===== src/rtl/sar_pkg.sv =====
// Shared types and constants for the SAR front-end emulator: FSM states,
// default geometry, and the dither LFSR polynomial.
package sar_pkg;

  typedef enum logic {
    SAMPLE  = 1'b0,
    CONVERT = 1'b1
  } state_t;

  localparam int SAR_WIDTH   = 4;
  localparam int SAR_TIMEOUT = 8;

  localparam logic [7:0] LFSR_SEED = 8'hA5;
  // x^8 + x^6 + x^5 + x^4 + 1 maps to state bits 7, 5, 4, 3
  localparam logic [7:0] LFSR_TAPS = 8'b1011_1000;

  function automatic logic lfsr_fb(input logic [7:0] s);
    return ^(s & LFSR_TAPS);
  endfunction

endpackage


===== src/rtl/sar_lfsr8.sv =====
// 8-bit Fibonacci LFSR, advances every clock, returns to the seed on reset.
module sar_lfsr8
  import sar_pkg::*;
(
  input  logic       clk,
  input  logic       reset,
  output logic [7:0] o_state
);

  logic [7:0] r_lfsr;

  always_ff @(posedge clk or posedge reset) begin
    if (reset) begin
      r_lfsr <= LFSR_SEED;
    end else begin
      r_lfsr <= {r_lfsr[6:0], lfsr_fb(r_lfsr)};
    end
  end

  assign o_state = r_lfsr;

endmodule


===== src/rtl/sar_afe_emu.sv =====
// SAR ADC analog front-end emulator: sample/hold, comparator, result capture and stats.
// Optional comparator dither is enabled by defining SAR_AFE_DITHER_EN.
module sar_afe_emu
  import sar_pkg::*;
#(
  parameter int WIDTH   = SAR_WIDTH,
  parameter int TIMEOUT = SAR_TIMEOUT
) (
  input  logic             clk,
  input  logic             reset,
  input  logic [WIDTH-1:0] vin,
  input  logic [WIDTH-1:0] dac_code,
  input  logic             conv_done,
  output logic             d,
  output logic [WIDTH-1:0] result,
  output logic             result_valid,
  output logic             match,
  output logic             timeout,
  output logic [7:0]       conv_count,
  output logic [7:0]       err_count
);

  localparam logic [7:0] TO_LAST = 8'(TIMEOUT - 1);
  localparam logic [7:0] TO_MAX  = 8'(TIMEOUT);

  state_t           r_state;
  state_t           w_state_nxt;
  logic [WIDTH-1:0] r_hold;
  logic [7:0]       r_cnt;
  logic [WIDTH-1:0] r_result;
  logic             r_result_valid;
  logic             r_match;
  logic             r_timeout;
  logic [7:0]       r_conv_count;
  logic [7:0]       r_err_count;

  logic             w_load;
  logic             w_capture;
  logic             w_expire;
  logic             w_eq;
  logic             w_err_inc;
  logic [WIDTH-1:0] w_hold_eff;

  always_ff @(posedge clk or posedge reset) begin
    if (reset) begin
      r_state <= SAMPLE;
    end else begin
      r_state <= w_state_nxt;
    end
  end

  // conv_done takes priority over the watchdog when both land in one cycle
  always_comb begin
    w_state_nxt = r_state;
    w_load      = 1'b0;
    w_capture   = 1'b0;
    w_expire    = 1'b0;
    case (r_state)
      SAMPLE: begin
        w_load      = 1'b1;
        w_state_nxt = CONVERT;
      end
      CONVERT: begin
        if (conv_done) begin
          w_capture = 1'b1;
          w_load    = 1'b1;
        end else if (r_cnt == TO_LAST) begin
          w_expire    = 1'b1;
          w_state_nxt = SAMPLE;
        end
      end
      default: w_state_nxt = SAMPLE;
    endcase
  end

  assign w_eq      = (dac_code == r_hold);
  assign w_err_inc = (w_capture && !w_eq) || w_expire;

  always_ff @(posedge clk or posedge reset) begin
    if (reset) begin
      r_hold         <= '0;
      r_cnt          <= '0;
      r_result       <= '0;
      r_result_valid <= 1'b0;
      r_match        <= 1'b0;
      r_timeout      <= 1'b0;
      r_conv_count   <= '0;
      r_err_count    <= '0;
    end else begin
      r_result_valid <= w_capture;
      r_timeout      <= w_expire;
      if (w_load) begin
        r_hold <= vin;
        r_cnt  <= '0;
      end else if (r_cnt != TO_MAX) begin
        r_cnt <= r_cnt + 8'd1;
      end
      if (w_capture) begin
        r_result     <= dac_code;
        r_match      <= w_eq;
        r_conv_count <= r_conv_count + 8'd1;
      end
      if (w_err_inc && (r_err_count != 8'hFF)) begin
        r_err_count <= r_err_count + 8'd1;
      end
    end
  end

`ifdef SAR_AFE_DITHER_EN
  logic [7:0]     w_lfsr;
  logic [WIDTH:0] w_hold_sum;

  sar_lfsr8 u_lfsr (
    .clk     (clk),
    .reset   (reset),
    .o_state (w_lfsr)
  );

  // Saturate so a full-scale sample never wraps to zero at the comparator
  assign w_hold_sum = {1'b0, r_hold} + {{WIDTH{1'b0}}, w_lfsr[0]};
  assign w_hold_eff = w_hold_sum[WIDTH] ? {WIDTH{1'b1}} : w_hold_sum[WIDTH-1:0];
`else
  assign w_hold_eff = r_hold;
`endif

  assign d            = (w_hold_eff >= dac_code);
  assign result       = r_result;
  assign result_valid = r_result_valid;
  assign match        = r_match;
  assign timeout      = r_timeout;
  assign conv_count   = r_conv_count;
  assign err_count    = r_err_count;

endmodule


===== config.mk =====
export PLATFORM = asap7
export DESIGN_NAME = sar_afe_emu
export DESIGN_NICKNAME = d
export VERILOG_FILES = /design/src/rtl/sar_pkg.sv /design/src/rtl/sar_lfsr8.sv /design/src/rtl/sar_afe_emu.sv
export SDC_FILE = /design/constraint.sdc
export NUM_CORES = 1
export LEC_CHECK = 0
export BUFFER_PORTS_ARGS = -buffer_cell BUFx3_ASAP7_75t_R
export CORE_MARGIN = 1.2
export CORE_UTILIZATION = 60
export CORNER = WC
export DETAILED_ROUTE_END_ITERATION = 10
export PLACE_DENSITY_LB_ADDON = 0.05
export REMOVE_ABC_BUFFERS = 1
export SYNTH_ARGS = -nofsm -noshare
export SYNTH_HDL_FRONTEND = slang
export SYNTH_HIERARCHICAL = 1
export SYNTH_MINIMUM_KEEP_SIZE = 0
export SYNTH_SLANG_ARGS = --single-unit

===== constraint.sdc =====
# times in ps, capacitances in fF
create_clock -name clk -period 1000 [get_ports clk]
set_input_delay 100 -clock clk [delete_from_list [all_inputs] [get_ports clk]]
set_output_delay 100 -clock clk [all_outputs]
set_load 2 [all_outputs]

==> flow_summary.toml, run 1 <==
[critical_path]
cp-start-kind = "flip-flop"
cp-end-kind = "output port"
cpLargestDelayFamily = "flip-flops"
cp_common_cell = "MAJx2"
worst-path-max-fanout = 4
crit_chain = "OA211x2, AO21x1, MAJx2, MAJx2, INVx1, BUFx3"
critPathArrivalTime_ps = 426
critPathKind = "flip-flop to output port"
path_buf_inv = 2
ff2ff_setup_slack_ps = 559
slowest_stage = "DFFASRHQNx1"
critPathMaxStageDelay_ps = 122
cp_data_required_time_ps = 900

[clock_network]
clk_pin_slew_ps = 56
clk_latency_ps = 80
post_cts_resized = 0
cts_tree = "built"
htreeDepth = 2
clock_path_buffers = 2
holdBufCountCts = 0
cts_buffers = 5
clock_sink_count = 36
cts_setup_buffers = 0
cts-root-buf = "BUFx2"

[global_routing]
grt_pass1_wl_um = 724
grt_overflow = 0
m3_usage_pct = 16.4
busiest_layer = "M3"
grt_usage_pct = 7.13
m4_usage_pct = 2.87
grt_pass1_vias = 1685
grt_util_m2_pct = 12.9
grt_max_degree = 37

[sta]
slew_viol_final = 0
relSlewSlack_pct = 28.5
fmax_mhz = 1900
rsz0062_at_grt = "no"
setup_viol = 0
holdWs_ps = 41.7
skew_ps = 9.22
period_needed_ps = 526
period_share_pct = 52.6
tightest_slew_ps = 229
hold_viol_final = 0
fin_tns_setup_ps = 0

[routing]
avgViaCountPerCell = 5.85
route.vias.total = 1655
drt_pass1_iterations = 2
wirelength_um = 425
drc = 0
first_iter_violations = 26
drtAntennaViolNets = 0
post_drt_wl_per_cell_um = 1.50

[die]
die_w_um = 8.95
start_util_pct = 63.9
coreArea_um2 = 40.2
dieHeight_um = 8.95
dieArea_um2 = 80.0
rows = 23
num_io_pins = 35

[synthesis]
synthDistinctLibCells = 31
yosysMostFrequentCell = "DFFASRHQNx1"
synth_seq_area_share_pct = 53.1
syn_avg_cell_area_um2 = 0.158
yosysWarnings = 32
synthDominantCellAreaShare_pct = 53.1
synth_area_leaders = "DFFASRHQNx1 (53%), XNOR2x2 (8.7%), INVx1 (4.9%)"
synth-main-ff-cell = "DFFASRHQNx1"
synth_area_um2 = 25.7
ys_ff_latch = 36
synth_cells = 163
yosys-top-cells-count = "DFFASRHQNx1 (36), INVx1 (29), XNOR2x2 (14)"
async_reset_ff_share_pct = 100
yosys.area.top_type = "DFFASRHQNx1"

[power]
p_per_area_mw_per_mm2 = 3420
cellLeakagePower_uw = 0.297
ir_drop_v = 0.00114

[cells_and_area]
fin_cells = 283
nets = 247
drive_gt1_share_pct = 37.6
diodes = 0
final_core_util_pct = 79.3
fin_area_um2 = 31.9
area_delta_synth_final_pct = 24.2

[place]
placed_cell_area_um2 = 31.2
placed_cells = 275
gp_routability_congestion = 0.504
port_buffers = 34
dp_hpwl_um = 332

[job]
maxCapViolCount = 0

[worst_hold_path]
holdCritPathClass = "primary input to flip-flop"

[outcome]
status = "complete, no violations"
==> where the power goes <==
group	switching [µW]	total (µW)	internal, µW	leakage, µW
logic	18.6	43.1	24.3	0.199
registers	7.24	46.4	39.0	0.0862
clock network	11.6	19.7	8.05	0.0114
total	37.4	109	71.4	0.297
==> layout make-up <==
type                    count  area [µm²]
clock inverters             2       0.160
flip-flops and latches     36        13.6
inverters                  31        1.40
fillers                   194        8.31
tie cells                  36        1.57
clock buffers               6       0.569
well taps                  46        1.34
repair buffers             34        2.97
multi-input cells          92        10.3
==> kinds of logic (layout without fill, tap and decap cells) <==
logic type	Yosys count	count (layout)	share of synthesized area (%)
buffers and inverters	34	73	6.81
adders and majority gates	2	2	1.02
AOI/OAI and AO/OA	23	23	9.19
other	1	36	0.170
DFF	36	36	53.1
xor gates and xnor gates	17	17	10.7
and+or+nand+nor	50	50	19.1
==> worst reg2reg max path: stages (launching register included) <==
cell	delay, ps
DFFASRHQNx1	130
INVx2	42
NAND2x2	35
OR5x1	98
OR4x1	70
XNOR2x2	47
==> flip-flops by register name (all words and copies together), names as in the netlist <==
signal / cells
err_count: 8
r_state: 1
result_valid: 1
r_hold: 4
result: 4
match: 1
r_cnt: 8
timeout: 1
conv_count: 8
==> worst paths after layout <==
| kind | from | endpoint | cells past startpoint |
|---|---|---|---|
| setup / recovery | r_hold[1]$_DFFE_PP0P_ | d | 6 |
| hold reg to reg | err_count[3]$_DFFE_PP0P_ | err_count[3]$_DFFE_PP0P_ | 1 |
| hold / removal | vin[3] | r_hold[3]$_DFFE_PP0P_ | 2 |
| setup reg to reg | r_state$_DFF_PP0_ | conv_count[7]$_DFFE_PP0P_ | 5 |
| max in group asynchronous | reset | err_count[5]$_DFFE_PP0P_ | 2 |
| min in group asynchronous | reset | r_hold[1]$_DFFE_PP0P_ | 2 |
==> layout by cell type (no fill, tap or decap), drive strengths merged <==
master	count
BUF	40
DFFASRHQN	36
TIEHI	36
INV	33
XNOR2	15
NAND2	11
OA21	9
AO21	9
AND3	8
OR3	6
AND2	6
NOR2	5
OR4	4
OR2	4
AND4	4
OAI21	2
XOR2	2
MAJ	2
AND5	1
AOI21	1
OR5	1
AOI211	1
OA211	1
==> metal layers <==
metal | up-vias | wire [µm]
M7 | - | 0
M6 | 0 | 0
M5 | 0 | 18
M4 | 23 | 41
M3 | 93 | 233
M2 | 914 | 132
M1 | 625 | -
==> metrics by stage <==
step	total power [µW]	worst slack [ps]
after floorplan	75.7	589
after global placement	89.3	559
after detailed placement	90.6	557
after CTS	110	471
after global routing	113	458
final	109	474
Power figures use the tool's default switching activity.
==> inputs of run 2 (changes only) <==
--- a/config.mk
+++ b/config.mk
@@ -7,7 +7,7 @@
 export LEC_CHECK = 0
 export BUFFER_PORTS_ARGS = -buffer_cell BUFx3_ASAP7_75t_R
 export CORE_MARGIN = 1.2
-export CORE_UTILIZATION = 60
+export CORE_UTILIZATION = 50
 export CORNER = WC
 export DETAILED_ROUTE_END_ITERATION = 10
 export PLACE_DENSITY_LB_ADDON = 0.05
==> constraint.sdc (replaced) <==
# times in ps, capacitances in fF
create_clock -name clk -period 455 [get_ports clk]
set_input_delay 45.5 -clock clk [delete_from_list [all_inputs] [get_ports clk]]
set_output_delay 45.5 -clock clk [all_outputs]
set_load 2 [all_outputs]
==> flow_summary.toml, run 2 (synthesis results as in run 1) <==
[sta]
setup_viol = 0
fin_tns_setup_ps = 0
holdWs_ps = 13.4
tightest_slew_ps = 232
period_share_pct = 96.8
relSlewSlack_pct = 27.5
hold_viol_final = 0
period_needed_ps = 440
skew_ps = 9.17
rsz0062_at_grt = "yes"
slew_viol_final = 0
fmax_mhz = 2270

[critical_path]
r2r_cells = 6
reg2reg_to = "err_count[4]$_DFFE_PP0P_"
cp_num_cells = 6
timing.rr.start = "r_hold[1]$_DFFE_PP0P_"
cp_data_required_time_ps = 410
crit_path_end = "d"
cp_common_cell = "MAJx2"
cpLargestDelayFamily = "flip-flops"
ff2ff_setup_slack_ps = 36
critPathMaxStageDelay_ps = 102
critPathArrivalTime_ps = 395
path_buf_inv = 2
slowest_stage = "DFFASRHQNx1"
cp-start-kind = "flip-flop"
crit_start = "r_hold[0]$_DFFE_PP0P_"
worst-path-max-fanout = 2
crit_chain = "OA211x2, AO21x1, MAJx2, MAJx2, INVx2, BUFx6f"
cp-end-kind = "output port"
critPathKind = "flip-flop to output port"

[clock_network]
htreeDepth = 2
cts_buffers = 5
cts-root-buf = "BUFx2"
cts_tree = "built"
clk_latency_ps = 78
clock_sink_count = 36
clock_path_buffers = 2
clk_pin_slew_ps = 55

[die]
start_util_pct = 51.4
rows = 26
num_io_pins = 35
dieHeight_um = 9.57
die_w_um = 9.57
coreArea_um2 = 50.0
dieArea_um2 = 91.6

[power]
p_total_uw = 244
p_per_area_mw_per_mm2 = 7320
ir_drop_v = 0.00193
cellLeakagePower_uw = 0.315

[routing]
drc = 0
route.vias.total = 1667
avgViaCountPerCell = 5.50
wirelength_um = 422
post_drt_wl_per_cell_um = 1.39
drtAntennaViolNets = 0
first_iter_violations = 21
drt_pass1_iterations = 2

[cells_and_area]
nets = 261
mostFrequentLayoutCells = "DFFASRHQNx1 (36), TIEHIx1 (36), BUFx3 (33)"
diodes = 0
drive_gt1_share_pct = 41.4
area_delta_synth_final_pct = 29.4

[place]
port_buffers = 34
gp_routability_congestion = 0.548
dp_hpwl_um = 325

[job]
maxCapViolCount = 0

[worst_hold_path]
holdCritPathClass = "primary input to asynchronous set/reset pin"

[outcome]
status = "complete, no violations"

[global_routing]
grt_pass1_vias = 1697
grt_overflow = 0
grt_max_degree = 37
grt_usage_pct = 6.25
grt_pass1_wl_um = 727
==> run 2: changes by cell type in the layout (fill, tap and decap cells not counted), sizes merged <==
cell / change
BUF: +15
INV: -1
==> run 2: repair_timing <==
item                       in CTS  in global routing
gates resized for setup         0                  2
setup buffers                   2                  0
pin swaps                       0                  3
setup endpoints to repair       1                  1
hold endpoints to repair        8                  0
hold buffers                    8                  0
==> run 2: area by class of cell <==
type | instances | area, µm²
inverters | 31 | 1.41
tie cells | 36 | 1.57
multi-input cells | 92 | 10.3
clock inverters | 1 | 0.0729
well taps | 52 | 1.52
clock buffers | 7 | 0.714
fillers | 274 | 16.8
repair buffers | 48 | 4.05
flip-flops and latches | 36 | 13.6
==> run 2: how the worst min path moves through the flow <==
| stage | start | endpoint | slack [ps] | depth (start not counted) |
|---|---|---|---|---|
| global placement | vin[3] | r_hold[3]$_DFFE_PP0P_ | 84 | 2 |
| finish | reset | conv_count[7]$_DFFE_PP0P_ | 13 | 2 |
| CTS | reset | conv_count[7]$_DFFE_PP0P_ | 15 | 2 |
| floorplan | dac_code[0] | result[0]$_DFFE_PP0P_ | 60 | 1 |
| global route | vin[0] | r_hold[0]$_DFFE_PP0P_ | 14 | 3 |
| detailed placement | vin[1] | r_hold[1]$_DFFE_PP0P_ | 84 | 2 |
==> run 2: worst reg2reg max path, delay by kind of cell, from the launching register on <==
family                 cells  stage delay [ps]
AND/OR/NAND/NOR            2              104
XOR/XNOR                   2               97
flip-flops                 1               97
AO/OA/AOI/OAI              1               60
buffers and inverters      1               41
==> run 2: stage by stage <==
| stage | instance area (µm²) | cells | utilization, % | worst slack [ps] |
|---|---|---|---|---|
| 3_3_place_gp | 31.7 | 285 | 63.3 | 51.7 |
| 2_1_floorplan | 26.9 | 195 | - | 44.0 |
| 5_1_grt | 33.3 | 303 | 66.5 | -1.37 |
| 6_report | 33.3 | 303 | 66.5 | 14.6 |
| 3_5_place_dp | 31.7 | 285 | 63.3 | 40.0 |
| 4_1_cts | 33.2 | 303 | 66.3 | 6.68 |
==> run 2: layer usage <==
layer / vias to the layer above / GRT usage, % / wire (µm)
M7: - / 0 / 0
M6: 0 / 0 / 0
M5: 0 / 2.28 / 17
M4: 20 / 2.74 / 31
M3: 66 / 13.4 / 224
M2: 928 / 12.1 / 149
M1: 653 / - / -
==> run 2: where the power goes <==
part           internal [µW]  switching (µW)  total [µW]
Clock                   21.1            23.6        44.7
Sequential              85.8            14.9         101
Combinational           55.6            42.2        98.0
Total                    163            80.7         244
